**src/rtl/adc_audio_decimator_pkg.sv**
```systemverilog
// Shared constants, sample type and the ADC code conversion for the audio decimator.
package audio_constants;

  localparam int unsigned ADC_WIDTH    = 12;
  localparam int unsigned SAMPLE_WIDTH = 16;
  localparam int unsigned DC_SHIFT     = 10;

  typedef logic signed [SAMPLE_WIDTH-1:0] audio_sample_t;

  // Offset-binary ADC code (0x800 = midscale) to two's complement.
  function automatic logic signed [ADC_WIDTH-1:0] offset_to_signed(
    input logic [ADC_WIDTH-1:0] code
  );
    return {~code[ADC_WIDTH-1], code[ADC_WIDTH-2:0]};
  endfunction

endpackage

```
**src/rtl/adc_audio_decimator_sat_shift16.sv**
```systemverilog
// Combinational signed arithmetic shift (left for SHIFT>0, right for SHIFT<0)
// followed by saturation to a 16-bit signed sample, with a clip flag.
module sat_shift16
  import audio_constants::*;
#(
  parameter int unsigned IN_W  = 14,
  parameter int          SHIFT = 2
) (
  input  logic signed [IN_W-1:0] din,
  output audio_sample_t          sample_c,
  output logic                   clip_c
);

  localparam int unsigned LSH  = (SHIFT > 0) ? unsigned'(SHIFT)  : 0;
  localparam int unsigned RSH  = (SHIFT < 0) ? unsigned'(-SHIFT) : 0;
  localparam int unsigned EXT  = IN_W + LSH;
  // At least one bit wider than the sample so the limit compare is meaningful.
  localparam int unsigned WIDE = (EXT > SAMPLE_WIDTH + 1) ? EXT : SAMPLE_WIDTH + 1;

  localparam logic signed [WIDE-1:0] MAX_V = WIDE'(32767);
  localparam logic signed [WIDE-1:0] MIN_V = ~MAX_V;

  logic signed [WIDE-1:0] ext_c;
  logic signed [WIDE-1:0] shifted_c;

  // Full-width shift, then clamp to the 16-bit signed range.
  always_comb begin
    ext_c     = WIDE'(din);
    shifted_c = (ext_c <<< LSH) >>> RSH;
    sample_c  = SAMPLE_WIDTH'(shifted_c);
    clip_c    = 1'b0;
    if (shifted_c > MAX_V) begin
      sample_c = 16'sh7FFF;
      clip_c   = 1'b1;
    end else if (shifted_c < MIN_V) begin
      sample_c = 16'sh8000;
      clip_c   = 1'b1;
    end
  end

endmodule

```
**src/rtl/adc_audio_decimator.sv**
```systemverilog
// ADC audio decimator: offset-binary to signed, block average of 2^DECIM_LOG2
// samples, saturating gain, 16-bit output strobe with clip flag.
// Optional build macro ADC_AUDIO_DC_BLOCK_EN adds a one-pole DC remover.
module adc_audio_decimator
  import audio_constants::*;
#(
  parameter int unsigned DECIM_LOG2 = 2,
  parameter int unsigned GAIN_SHIFT = 0
) (
  input  logic                 clk,
  input  logic                 reset_n,
  input  logic                 enable,
  input  logic [ADC_WIDTH-1:0] adc_data,
  input  logic                 adc_valid,
  output audio_sample_t        sample_out,
  output logic                 sample_valid,
  output logic                 clip
);

  localparam int unsigned CNT_W = (DECIM_LOG2 > 0) ? DECIM_LOG2 : 1;
  localparam int unsigned ACC_W = ADC_WIDTH + DECIM_LOG2;
  localparam int          SHIFT = 4 - int'(DECIM_LOG2) + int'(GAIN_SHIFT);
  localparam logic [CNT_W-1:0] LAST = CNT_W'((1 << DECIM_LOG2) - 1);

  logic signed [ADC_WIDTH-1:0] s_c;
  logic signed [ACC_W-1:0]     sum_next_c;
  logic signed [ACC_W-1:0]     acc;
  logic signed [ACC_W-1:0]     sum_r;
  logic [CNT_W-1:0]            count;
  logic                        sum_v;

  audio_sample_t x_sat_c;
  logic          x_clip_c;
  audio_sample_t out_c;
  logic          out_clip_c;

  assign s_c        = offset_to_signed(adc_data);
  assign sum_next_c = acc + ACC_W'(s_c);

  // Stage 1: accumulate one block, hand the sum to stage 2 with a one-cycle flag.
  always_ff @(posedge clk or negedge reset_n) begin
    if (!reset_n) begin
      acc   <= '0;
      count <= '0;
      sum_r <= '0;
      sum_v <= 1'b0;
    end else begin
      sum_v <= 1'b0;
      if (!enable) begin
        acc   <= '0;
        count <= '0;
      end else if (adc_valid) begin
        if (count == LAST) begin
          sum_r <= sum_next_c;
          sum_v <= 1'b1;
          acc   <= '0;
          count <= '0;
        end else begin
          acc   <= sum_next_c;
          count <= count + CNT_W'(1);
        end
      end
    end
  end

  sat_shift16 #(
    .IN_W  (ACC_W),
    .SHIFT (SHIFT)
  ) u_scale (
    .din      (sum_r),
    .sample_c (x_sat_c),
    .clip_c   (x_clip_c)
  );

`ifdef ADC_AUDIO_DC_BLOCK_EN
  localparam int unsigned DC_W   = SAMPLE_WIDTH + DC_SHIFT;
  localparam int unsigned DIFF_W = SAMPLE_WIDTH + 1;

  logic signed [DC_W-1:0]   dc_acc;
  audio_sample_t            dc_c;
  logic signed [DIFF_W-1:0] diff_c;
  audio_sample_t            y_c;
  logic                     dc_clip_c;

  assign dc_c   = SAMPLE_WIDTH'(dc_acc >>> DC_SHIFT);
  assign diff_c = DIFF_W'(x_sat_c) - DIFF_W'(dc_c);

  sat_shift16 #(
    .IN_W  (DIFF_W),
    .SHIFT (0)
  ) u_dc_sat (
    .din      (diff_c),
    .sample_c (y_c),
    .clip_c   (dc_clip_c)
  );

  // DC estimate integrates the unsaturated residual once per output sample.
  always_ff @(posedge clk or negedge reset_n) begin
    if (!reset_n) begin
      dc_acc <= '0;
    end else if (!enable) begin
      dc_acc <= '0;
    end else if (sum_v) begin
      dc_acc <= dc_acc + DC_W'(diff_c);
    end
  end

  assign out_c      = y_c;
  assign out_clip_c = x_clip_c | dc_clip_c;
`else
  assign out_c      = x_sat_c;
  assign out_clip_c = x_clip_c;
`endif

  // Stage 2: register the scaled sample; mute and suppress strobes while disabled.
  always_ff @(posedge clk or negedge reset_n) begin
    if (!reset_n) begin
      sample_out   <= '0;
      sample_valid <= 1'b0;
      clip         <= 1'b0;
    end else if (!enable) begin
      sample_out   <= '0;
      sample_valid <= 1'b0;
      clip         <= 1'b0;
    end else begin
      sample_valid <= sum_v;
      clip         <= sum_v & out_clip_c;
      if (sum_v) begin
        sample_out <= out_c;
      end
    end
  end

endmodule

```
**config.mk**
```make
export PLATFORM = ihp-sg13g2
export DESIGN_NAME = adc_audio_decimator
export DESIGN_NICKNAME = d
export VERILOG_FILES = /design/src/rtl/adc_audio_decimator_pkg.sv /design/src/rtl/adc_audio_decimator_sat_shift16.sv /design/src/rtl/adc_audio_decimator.sv
export SDC_FILE = /design/constraint.sdc
export NUM_CORES = 1
export LEC_CHECK = 0
export BUFFER_PORTS_ARGS = -buffer_cell sg13g2_buf_2
export CAP_MARGIN = 20
export CORE_MARGIN = 22
export CORE_UTILIZATION = 30
export CTS_CLUSTER_DIAMETER = 100
export DETAILED_ROUTE_END_ITERATION = 8
export SETUP_SLACK_MARGIN = 0.1
export SYNTH_ARGS = -nofsm -noshare
export SYNTH_HDL_FRONTEND = slang
export SYNTH_HIERARCHICAL = 1
export SYNTH_SLANG_ARGS = --single-unit
```
**constraint.sdc**
```tcl
create_clock -name clk -period 4.35 [get_ports clk]
set_input_delay 0 -clock clk [delete_from_list [all_inputs] [get_ports clk]]
set_output_delay 0 -clock clk [all_outputs]
set_load 0.01 [all_outputs]
```
; Word-level counts from Yosys, hierarchy flattened
; Index checks and enable logic that the tools add are counted.
[classes]
n_addsub = 2
mul = 0
div = 0
magnitude_cmp = 2
n_eq_ne = 3
shifts = 0
muxes = 17
n_bitwise = 2
n_reduce_logical = 1
[ops]
columns = operator, n
row1 = 16-bit two-way mux, 4
row2 = 14-bit two-way mux, 3
row3 = 16-bit greater-than comparator (second input constant), 1
row4 = 16-bit less-than comparator (second input constant), 1
row5 = 14-bit by 12-bit adder with 14-bit output, 1
row6 = 1-bit two-way mux, 7
row7 = 2-bit two-way mux, 3
row8 = 2-bit by 1-bit != test with 1-bit output (second input constant), 2
row9 = 3-bit AND reduction, 1
row10 = 2-bit by 1-bit adder with 2-bit output (second input constant), 1
row11 = 2-bit equality test (second input constant), 1
row12 = 1-bit AND, 1
row13 = 1-bit NOT, 1
[word_totals]
regBits = 49
latch_bits = 0
ramBits = 0
romBits = 0
input_bits = 16
word_cells = 34
mem_count = 0

; Longest topological paths before layout
; Gate-level depths: netlist (run 1).
[depth]
word_depth = 5
ltp_mapped = 11
ltp_nobuf = 10

; Modules after synthesis
; The synthesis (run 1) kept the hierarchy.
[modules_own_cells]
columns = mod, n_inst, cells_each, area_per_inst_um2, seq_area_each_um2
row1 = adc_audio_decimator, 1, 289, 4913.2, 2400.5
row2 = sat_shift16, 1, 18, 130.6, 0.0

; Least setup slack after synthesis (run 1)
; Ideal clock, no wire load.
[synth_path]
path_kind = flip-flop to flip-flop
start = reg acc[1]
end = reg sum_r[12]
arrival_ns = 1.608
path_slack_ns = 2.613
path_stages_with_launch = 11
synth_period_minus_slack_ns = 1.737
path_cell_list = dfrbpq_1 -> a22oi_1 -> o21ai_1 -> a21oi_1 -> or4_1 -> a221oi_1 -> o21ai_1 -> o21ai_1 -> mux2_2 -> xnor2_1 -> o21ai_1
[synth_via]
elab_chain_cells = 1
[synth_rtl]
columns = item, line_no
row1 = "start, declared", adc_audio_decimator.sv:27  ; logic signed [ACC_W-1:0] acc;
row2 = "start signal, assigned", adc_audio_decimator.sv:59  ; acc <= sum_next_c;
row3 = 14-bit by 12-bit adder with 14-bit output, adc_audio_decimator.sv:38  ; assign sum_next_c = acc + ACC_W'(s_c);
row4 = "end signal, assigned", adc_audio_decimator.sv:54  ; sum_r <= sum_next_c;
row5 = "end, declared", adc_audio_decimator.sv:28  ; logic signed [ACC_W-1:0] sum_r;
; Every way passes these cells.
; A chain may end at the register's enable or synchronous reset.

; Worst setup path after layout (run 1)
[layout_path]
start = reg acc[1]
end = reg acc[11]
[layout_via]
elab_chain_cells = 4
[layout_rtl]
columns = item, line_no
row1 = 14-bit by 12-bit adder with 14-bit output, adc_audio_decimator.sv:38
row2 = 14-bit two-way mux, adc_audio_decimator.sv:53  ; if (count == LAST) begin
row3 = 14-bit two-way mux, adc_audio_decimator.sv:52  ; end else if (adc_valid) begin
row4 = 14-bit two-way mux, adc_audio_decimator.sv:49  ; if (!enable) begin
; Every way passes these cells. The select of a mux whose other input is x is not followed.

==> results of run 1 <==
[placed cells by master (no fill, tap or decap), types with 3 or more instances in the layout]
cell type / n
a22oi_1: 6
xnor2_1: 19
a21o_1: 8
mux2_1: 16
nor2_1: 14
nor3_1: 5
inv_1: 22
or2_1: 3
and2_1: 27
nand2b_1: 4
nand2_1: 28
dfrbpq_1: 49
a21oi_1: 15
dlygate4sd3_1: 3
tielo: 3
or3_1: 5
buf_2: 33
a221oi_1: 6
o21ai_1: 35
buf_1: 21
buf_4: 9
xor2_1: 8
[state kept, by name, summed over array words and instances (netlist names)]
signal        flops
sample_valid      1
clip              1
sum_v             1
acc              14
sum_r            14
count             2
sample_out       16
[worst max-delay path, delay by kind of cell (launching register included)]
kind                      cells  cell delay, ns
and+or+nand+nor               1            0.19
xor gates and xnor gates      1            0.22
DFF                           1            0.25
AOI/OAI and AO/OA             8            1.20
[final timing paths]
| path | startpoint | end | slack [ns] | cells after the start |
|---|---|---|---|---|
| worst min-delay path | adc_valid | count[0] | 0.02 | 3 |
| worst max register to register | acc[1] | acc[11] | 2.37 | 10 |
| min in group asynchronous | reset_n | sample_out[4] | 0.32 | 2 |
| worst min register to register | sum_r[0] | sum_r[0] | 0.29 | 2 |
| worst max-delay path | acc[1] | acc[11] | 2.37 | 10 |
| max in group asynchronous | reset_n | sum_r[12] | 3.02 | 6 |
[stage by stage]
step | worst slack [ns] | hold slack [ns] | util, % | cell area (um2)
2_1_floorplan | 2.613 | 0.09701 | - | 5059
3_3_place_gp | 2.432 | 0.1921 | 31.65 | 5253
3_5_place_dp | 2.369 | 0.1965 | 31.65 | 5253
4_1_cts | 2.347 | 0.01447 | 32.97 | 5470
5_1_grt | 2.158 | 0.01443 | 32.97 | 5470
6_report | 2.371 | 0.02395 | 32.97 | 5470
[power breakdown]
group	switching [mW]	total, mW	internal, mW
sequential	0.0215	0.689	0.667
combinational	0.0674	0.121	0.0537
clock	0.101	0.182	0.0811
[layout make-up]
cell class                      instances  area, um2  share of cell area (%)
Clock inverter                          7      38.10                  0.6965
Tie cell                                3      21.77                  0.3980
Timing Repair Buffer                   57      500.8                   9.154
Clock buffer                            9      130.6                   2.388
Inverter                               15      81.65                   1.493
Sequential cell                        49       2400                   43.88
Multi-Input combinational cell        213       2297                   41.99
[Yosys cell counts, drive strengths merged (2+ instances only)]
library cell,instances
mux2,18
o21ai,35
a21oi,15
or3,6
dfrbpq,49
and2,27
a21o,8
nor3,6
inv,15
xor2,8
or2,4
xnor2,19
a22oi,6
a221oi,6
and3,2
nand3,2
nand2b,4
buf,29
nand2,29
nor2,14
[routing by layer]
layer	share of wire [%]	wire (um)	vias up	global-route usage, %
Metal1	-	-	1146	-
Metal2	53	4291	908	9.651
Metal3	46	3754	15	6.077
Metal5	0	0	-	0
Metal4	1.1	88	0	0
[cell families (layout without fill, tap and decap cells)]
| family | after synthesis | in the layout | synth area share (%) |
|---|---|---|---|
| AND/OR/NAND/NOR | 98 | 98 | 17.20 |
| XOR/XNOR | 27 | 27 | 7.770 |
| flip-flops | 49 | 49 | 47.59 |
| buffers and inverters | 44 | 88 | 6.727 |
| AO/OA/AOI/OAI | 70 | 70 | 14.02 |
| multiplexers | 18 | 18 | 6.547 |
| other | 1 | 3 | 0.1439 |
[what timing repair did]
action | 4_1_cts | 5_1_grt
hold buffers | 3 | 0
setup buffers | 0 | 0
endpoints found under the hold margin | 5 | 0
==> results.py, run 1 <==
metrics = {
    "setup_path": {
        "crit_path_top_delay_cell": "dfrbpq_1",
        "crit_chain": "a22oi_1 -> o21ai_1 -> a21oi_1 -> or4_1 -> a221oi_1 -> o21ai_1 -> o21ai_1 -> xor2_1 -> a21o_1 -> a21o_1",
        "worstPathRequired_ns": 4.47,
        "crit_type": "register to register",
        "cpPeakStageDelay_ns": 0.25,
        "start_kind": "register",
        "worst-path-max-fanout": 7,
        "cp_common_cell": "o21ai_1",
        "arrival_ns": 2.10,
        "end_kind": "register",
    },
    "detailed_routing": {
        "drc_errors": 0,
        "drt-total-wl_um": 8134,
        "drt_iter0_markers": 84,
        "num_vias": 2069,
        "ant_nets": 0,
        "viasPerCell": 5.861,
        "post_drt_wl_per_cell_um": 23.04,
        "dr.pass1.iters": 4,
    },
    "global_routing": {
        "grt_start_max_net_pins": 9,
        "grt_pass1_wl_um": 13260,
        "grt_pass1_vias": 2176,
        "overflow": 0,
        "grt_use_total_pct": 3.827,
        "antenna_found_initial": 0,
    },
    "final_layout": {
        "syn2layout_area_growth_pct": 8.453,
        "fin_nets": 364,
        "stdcell_count": 353,
        "antenna_cells": 0,
        "nFillCells": 1105,
        "drive_gt1_share_pct": 13.88,
    },
    "status": {
        "status": "finished, final reports clean",
    },
    "timing": {
        "hold_viol": 0,
        "finalSetupViolations": 0,
        "relSlewSlack_pct": 89.38,
        "setup_tns_ns": 0,
        "rsz0062_at_grt": "no",
        "skew_ns": 0.006676,
        "fin_crit_sh_pct": 45.49,
        "tightest_slew_ns": 0.2663,
        "period_minus_slack_ns": 1.979,
        "drv_fanout": 0,
        "max_freq_ghz": 0.5053,
        "slew_violations": 0,
    },
    "power_and_ir_drop": {
        "ir_drop_v": 0.001695,
        "p_per_area_nw_per_um2": 181.4,
        "p_leak_nw": 715.6,
        "total_power_mw": 0.9922,
    },
    "yosys": {
        "yosysUniqueCellTypes": 32,
        "synth-seq-area-share_pct": 47.59,
        "synth_top_cells_by_area": "dfrbpq_1, o21ai_1, mux2_1",
        "synth_flop_cell": "dfrbpq_1",
        "syn_avg_cell_area_um2": 16.43,
        "yosys.area.top_type_share_pct": 47.59,
        "synth-seq-cells": 49,
        "syn_area_um2": 5044,
        "yosys_warnings": 4,
        "yosys.area.top_type": "dfrbpq_1",
        "synthesis.instances": 307,
    },
    "clock_network": {
        "cts.clk_slew.worst_paths_ns": 0.05,
        "insertion_delay_ns": 0.24,
        "cts_max_level": 3,
        "cts_buffers": 9,
        "clkSinkCount": 49,
        "post_cts_resized": 0,
        "clock_path_buffers": 2,
        "root_buffer": "buf_4",
        "cts_tree": "done",
    },
    "die": {
        "coreArea_um2": 16590,
        "tapcell.inserted": 0,
        "die_w_um": 173.7,
        "ios": 34,
        "start_util_pct": 30.40,
        "rows": 34,
        "die_y_um": 173.7,
        "die_area_um2": 30160,
    },
    "worst_hold_path": {
        "min-delay-path-class": "input pin to register",
    },
    "placement": {
        "gp_congestion": 0.4915,
        "dp_hpwl_um": 6557,
        "port_buffers": 33,
        "dpl.cell_count": 334,
    },
    "job": {
        "timing.max_cap.violations": 0,
    },
}
Note: power is estimated with default switching activity, not from simulation.
==> inputs of run 2 (changes only) <==
- ABC_AREA: not set -> 1
- clock period: 4.35 -> 1.9 ns (I/O delays scaled with it)
==> run 2 against run 1 <==
Compared with the run above:
- final cell count decreased by 7.4%
- combinational power grew to 3.6 times the previous value
- critical path depth is 11 higher
- cell area fell by 10%
==> results.py, run 2 <==
metrics = {
    "status": {
        "status": "finished, final reports clean",
    },
    "timing": {
        "finalSetupViolations": 0,
        "relSlewSlack_pct": 89.06,
        "drv_fanout": 0,
        "slew_violations": 0,
        "setup_tns_ns": 0,
        "final.setup.worst_slack_ns": 0.2831,
        "hold_ws_ns": 0.04326,
        "period_minus_slack_ns": 1.617,
        "tightest_slew_ns": 0.2743,
        "hold_viol": 0,
        "fin_crit_sh_pct": 85.10,
        "rsz0062_at_grt": "no",
        "skew_ns": 0.007828,
        "max_freq_ghz": 0.6185,
    },
    "power_and_ir_drop": {
        "ir_drop_v": 0.005247,
        "p_per_area_nw_per_um2": 534.2,
        "total_power_mw": 2.626,
        "p_leak_nw": 630.2,
    },
    "global_routing": {
        "grt_use_total_pct": 3.577,
        "antenna_found_initial": 0,
        "grt_start_max_net_pins": 9,
        "overflow": 0,
        "grt_pass1_wl_um": 11210,
        "grt_pass1_vias": 1793,
    },
    "clock_network": {
        "insertion_delay_ns": 0.23,
        "cts.clk_slew.worst_paths_ns": 0.05,
        "cts_max_level": 3,
        "root_buffer": "buf_4",
        "cts_buffers": 9,
        "clock_path_buffers": 2,
        "clkSinkCount": 49,
        "cts_tree": "done",
        "cts_setup_buffers": 0,
    },
    "placement": {
        "dp_hpwl_um": 5544,
        "place_ws_ns": 0.2821,
        "gp_congestion": 0.4903,
        "port_buffers": 33,
    },
    "yosys": {
        "synth_compound_area_share_pct": 8.378,
        "yosysUniqueCellTypes": 19,
        "synth.most_common_cell": "nand2_1",
        "synth_top_cells_by_area": "dfrbpq_1, nand2_1, o21ai_1",
        "synthSimpleGateAreaFrac_pct": 18.19,
        "synth_comb_area_leader": "simple AND/OR/NAND/NOR gates",
        "synth-seq-cells": 49,
        "syn_area_um2": 4440,
        "yosys.area.top_type_share_pct": 54.07,
        "synth.top_cells.by_count": "nand2_1, dfrbpq_1, inv_1, o21ai_1, buf_1",
        "muxShareOfSynthArea_pct": 4.087,
        "syn_avg_cell_area_um2": 15.80,
        "yosys_warnings": 4,
        "yosys.area.top_type": "dfrbpq_1",
        "synth-seq-area-share_pct": 54.07,
        "synthesis.instances": 281,
        "synth-xor-area-share_pct": 6.539,
        "synth_flop_cell": "dfrbpq_1",
    },
    "worst_hold_path": {
        "min-delay-path-class": "input pin to register",
    },
    "detailed_routing": {
        "post_drt_wl_per_cell_um": 21.27,
        "dr.pass1.iters": 4,
        "drt-total-wl_um": 6955,
        "num_vias": 1724,
        "drt_iter0_markers": 87,
        "drc_errors": 0,
        "ant_nets": 0,
        "viasPerCell": 5.272,
    },
    "final_layout": {
        "final_common_cell": "nand2_1",
        "antenna_cells": 0,
        "top_register": "sample_out",
        "fin_nets": 338,
        "layout_common_cells": "nand2_1, dfrbpq_1, inv_1",
        "syn2layout_area_growth_pct": 10.71,
        "largest_reg_flops": 16,
        "largestRegisters": "sample_out: 16 flops, acc: 14 flops, sum_r: 14 flops",
        "drive_gt1_share_pct": 18.35,
    },
    "setup_path": {
        "cp_common_cell": "nand2_2",
        "crit_path_top_delay_cell": "dfrbpq_2",
        "end_kind": "register",
        "cpPeakStageDelay_ns": 0.21,
        "worst-path-max-fanout": 3,
        "start_kind": "register",
        "crit_chain": "nand2_2 -> o21ai_1 -> nand2_1 -> nand2_2 -> nand2_2 -> nand2_2 -> nand2_2 -> nand2_2 -> nand2_2 -> nand2_2 -> nand2_2 -> nand2_2 -> nand3_1 -> nand2_2 -> nand2_2 -> nand2_2 -> nand3_1 -> nand2_1 -> nand2_2 -> nand3_1 -> nand2_1",
        "worstPathRequired_ns": 2.02,
        "arrival_ns": 1.74,
        "crit_type": "register to register",
    },
    "die": {
        "coreArea_um2": 14690,
        "tapcell.inserted": 0,
        "start_util_pct": 30.22,
        "die_area_um2": 27440,
        "ios": 34,
        "die_w_um": 165.7,
        "die_y_um": 165.7,
        "rows": 32,
    },
    "job": {
        "timing.max_cap.violations": 0,
    },
}
run 2: cell families after synthesis:
family	count (synthesis)
compound gates	40
xor+xnor	20
buf+inv	62
flops	49
mux	10
other cells	1
simple gates	99
run 2: area by class of cell:
type	count	area, um2
Clock buffer	9	130.6
Inverter	39	212.3
Clock inverter	7	38.10
Sequential cell	49	2402
Timing Repair Buffer	51	459.0
Fill cell	974	9774
Tie cell	3	21.77
Multi-Input combinational cell	169	1651
run 2: what timing repair did:
action	in CTS	in global routing
hold buffers	2	1
resized for setup	0	1
endpoints found under the setup margin	0	2
endpoints found under the hold margin	2	2
run 2: power by group:
group	internal [mW]	switching [mW]
sequential	1.70	0.0817
clock	0.186	0.228
combinational	0.203	0.229
run 2: metal layers:
metal / GRT usage (%) / routed length (um)
Metal5: 0 / 7
Metal2: 8.907 / 3682
Metal4: 0 / 79
Metal3: 5.767 / 3185
run 2: critical path: cells and delay by family, from the launching register on:
| kind | cells | cell delay [ns] |
|---|---|---|
| simple gates | 20 | 1.19 |
| flops | 1 | 0.21 |
| compound gates | 1 | 0.14 |
run 2: metrics by stage:
step           cell area (um2)  utilization, %  std cells
2_1_floorplan             4454               -        283
3_3_place_gp              4696           31.97        308
3_5_place_dp              4696           31.97        308
4_1_cts                   4897           33.34        326
5_1_grt                   4915           33.46        327
6_report                  4915           33.46        327
run 2: final timing paths:
kind	cells after the start	from	slack, ns	to
worst min-delay path	4	adc_data[0]	0.04	acc[0]
worst min register to register	2	sample_out[14]	0.29	sample_out[14]
worst max register to register	21	acc[0]	0.28	acc[13]
min in group asynchronous	2	reset_n	0.38	sum_r[13]
max in group asynchronous	4	reset_n	0.99	sample_out[5]
worst max-delay path	21	acc[0]	0.28	acc[13]
==> inputs of run 3 (changes only) <==
- SYNTH_HIERARCHICAL: 1 -> not set
==> run 3 against run 2 <==
Compared with the run above:
- register-to-register slack about the same
- first-iteration DRC count down 54%
- synthesized cell count up 1.4%
- largest cell class unchanged
- global-route usage up 0.078 points
- cell area down 4.5%
- highest routed layer is now Metal4
==> results.py, run 3 <==
metrics = {
    "yosys": {
        "synth.most_common_cell": "nand2_1",
        "syn_area_um2": 4189,
        "synth_top_cells_by_area": "dfrbpq_1, nand2_1, o21ai_1",
        "syn_avg_cell_area_um2": 14.70,
        "synth-seq-cells": 46,
        "yosys.area.top_type": "dfrbpq_1",
        "synth.top_cells.by_count": "nand2_1, dfrbpq_1, inv_1, o21ai_1, nand3_1",
        "yosysUniqueCellTypes": 20,
        "yosys_warnings": 1,
        "yosys.area.top_type_share_pct": 53.79,
        "synth_flop_cell": "dfrbpq_1",
        "synth-seq-area-share_pct": 53.79,
        "synthesis.instances": 285,
    },
    "timing": {
        "relSlewSlack_pct": 88.47,
        "hold_viol": 0,
        "period_minus_slack_ns": 1.603,
        "skew_ns": 0.006200,
        "slew_violations": 0,
        "fin_crit_sh_pct": 84.36,
        "max_freq_ghz": 0.6239,
        "finalSetupViolations": 0,
        "setup_tns_ns": 0,
        "rsz0062_at_grt": "no",
        "final.setup.worst_slack_ns": 0.2971,
        "tightest_slew_ns": 0.2892,
        "hold_ws_ns": 0.01379,
        "drv_fanout": 0,
    },
    "die": {
        "ios": 34,
        "rows": 31,
        "start_util_pct": 30.28,
        "tapcell.inserted": 0,
        "coreArea_um2": 13840,
        "die_w_um": 162.2,
        "die_area_um2": 26300,
        "die_y_um": 162.2,
    },
    "worst_hold_path": {
        "min-delay-path-class": "input pin to register",
        "hold_depth": 3,
    },
    "setup_path": {
        "r2r_slack_ns": 0.30,
        "worstPathRequired_ns": 2.01,
        "end_kind": "register",
        "r2r_cells": 18,
        "worst-path-max-fanout": 3,
        "arrival_ns": 1.71,
        "start_kind": "register",
        "crit_type": "register to register",
    },
    "clock_network": {
        "cts_tree": "done",
        "root_buffer": "buf_4",
        "insertion_delay_ns": 0.23,
        "cts_buffers": 9,
        "clock_path_buffers": 2,
        "cts_max_level": 3,
        "cts.clk_slew.worst_paths_ns": 0.05,
        "clkSinkCount": 46,
    },
    "final_layout": {
        "largestRegisters": "acc: 14 flops, sample_out: 14 flops, sum_r: 14 flops",
        "fin_nets": 353,
        "nFillCells": 937,
        "stdcell_count": 337,
        "final_common_cell": "nand2_1",
        "antenna_cells": 0,
        "layout_common_cells": "nand2_1, dfrbpq_1, inv_1",
        "syn2layout_area_growth_pct": 12.00,
        "drive_gt1_share_pct": 14.84,
    },
    "placement": {
        "dp_hpwl_um": 5375,
        "port_buffers": 30,
        "place_ws_ns": 0.2819,
        "gp_congestion": 0.4873,
        "dpl.cell_count": 323,
    },
    "detailed_routing": {
        "drt_iter0_markers": 40,
        "ant_nets": 0,
        "drc_errors": 0,
        "dr.pass1.iters": 4,
        "num_vias": 1776,
        "viasPerCell": 5.270,
        "post_drt_wl_per_cell_um": 19.82,
        "drt-total-wl_um": 6680,
    },
    "global_routing": {
        "overflow": 0,
        "grt_pass1_wl_um": 10800,
        "grt_start_max_net_pins": 9,
        "antenna_found_initial": 0,
        "grt_use_total_pct": 3.655,
        "grt_pass1_vias": 1875,
    },
    "status": {
        "status": "finished, final reports clean",
    },
    "job": {
        "timing.max_cap.violations": 0,
    },
    "power_and_ir_drop": {
        "p_leak_nw": 584.2,
        "ir_drop_v": 0.01319,
        "p_per_area_nw_per_um2": 526.1,
    },
}
run 3: area by class of cell:
cell class | instances | area (um2) | share of cell area (%)
Sequential cell | 46 | 2253 | 48.03
Multi-Input combinational cell | 187 | 1635 | 34.84
Timing Repair Buffer | 48 | 411.9 | 8.778
Inverter | 42 | 228.6 | 4.872
Clock buffer | 9 | 130.6 | 2.784
Tie cell | 3 | 21.77 | 0.4640
Clock inverter | 2 | 10.89 | 0.2320
run 3: report_power, final:
group	switching, mW	total, mW	internal [mW]
sequential	0.0557	1.67	1.61
combinational	0.247	0.416	0.168
clock	0.209	0.387	0.177
total	0.512	2.47	1.96
run 3: logic make-up (layout without fill, tap and decap cells):
logic type,Yosys count,in the layout,synth area share (%)
compound gates,48,48,10.61
xor+xnor,12,12,4.158
buf+inv,51,101,7.016
flops,46,46,53.79
other cells,1,3,0.1732
simple gates,127,127,24.25
run 3: metal layers:
metal / wire, um / global-route usage, % / part of all wire, % / up-vias
Metal3: 3157 / 6.128 / 47 / 8
Metal2: 3497 / 8.796 / 52 / 747
Metal4: 25 / 0 / 0.37 / 0
Metal1: - / - / - / 1021
Metal5: 0 / 0 / 0 / -
run 3: final timing paths:
path	from	end
min reg2reg	sample_out[8]	sample_out[8]
min in group asynchronous	reset_n	acc[9]
max in group asynchronous	reset_n	sample_out[2]
max	acc[0]	sum_r[12]
max reg2reg	acc[0]	sum_r[12]
min	adc_valid	count[0]
run 3: worst max-delay path: stages, from the launching register on:
cell,delay [ns]
dfrbpq_1,0.21
nand2_2,0.07
o21ai_1,0.13
nand2_1,0.09
nand2_2,0.05
nand2_2,0.06
nand2_2,0.04
nand3_1,0.14
nand2_2,0.08
nand2_2,0.05
nand2_2,0.04
nand3_1,0.08
nand2_1,0.06
nand3_1,0.10
nand2_1,0.07
nand2_1,0.07
nand2_2,0.04
nand3_1,0.07
nand2_1,0.04
run 3: timing repair:
item / in CTS / in global routing
hold endpoints to repair: 1 / 0
gates resized for setup: 0 / 0
hold buffers: 1 / 0
endpoints found under the setup margin: 0 / 2
setup buffers: 0 / 2
run 3: through the flow:
stage | util, % | total power, mW | cell area, um2
2_1_floorplan | - | 1.982 | 4204
3_3_place_gp | 32.66 | 2.085 | 4520
3_5_place_dp | 32.66 | 2.100 | 4520
4_1_cts | 33.81 | 2.489 | 4678
5_1_grt | 33.91 | 2.595 | 4692
6_report | 33.91 | 2.469 | 4692
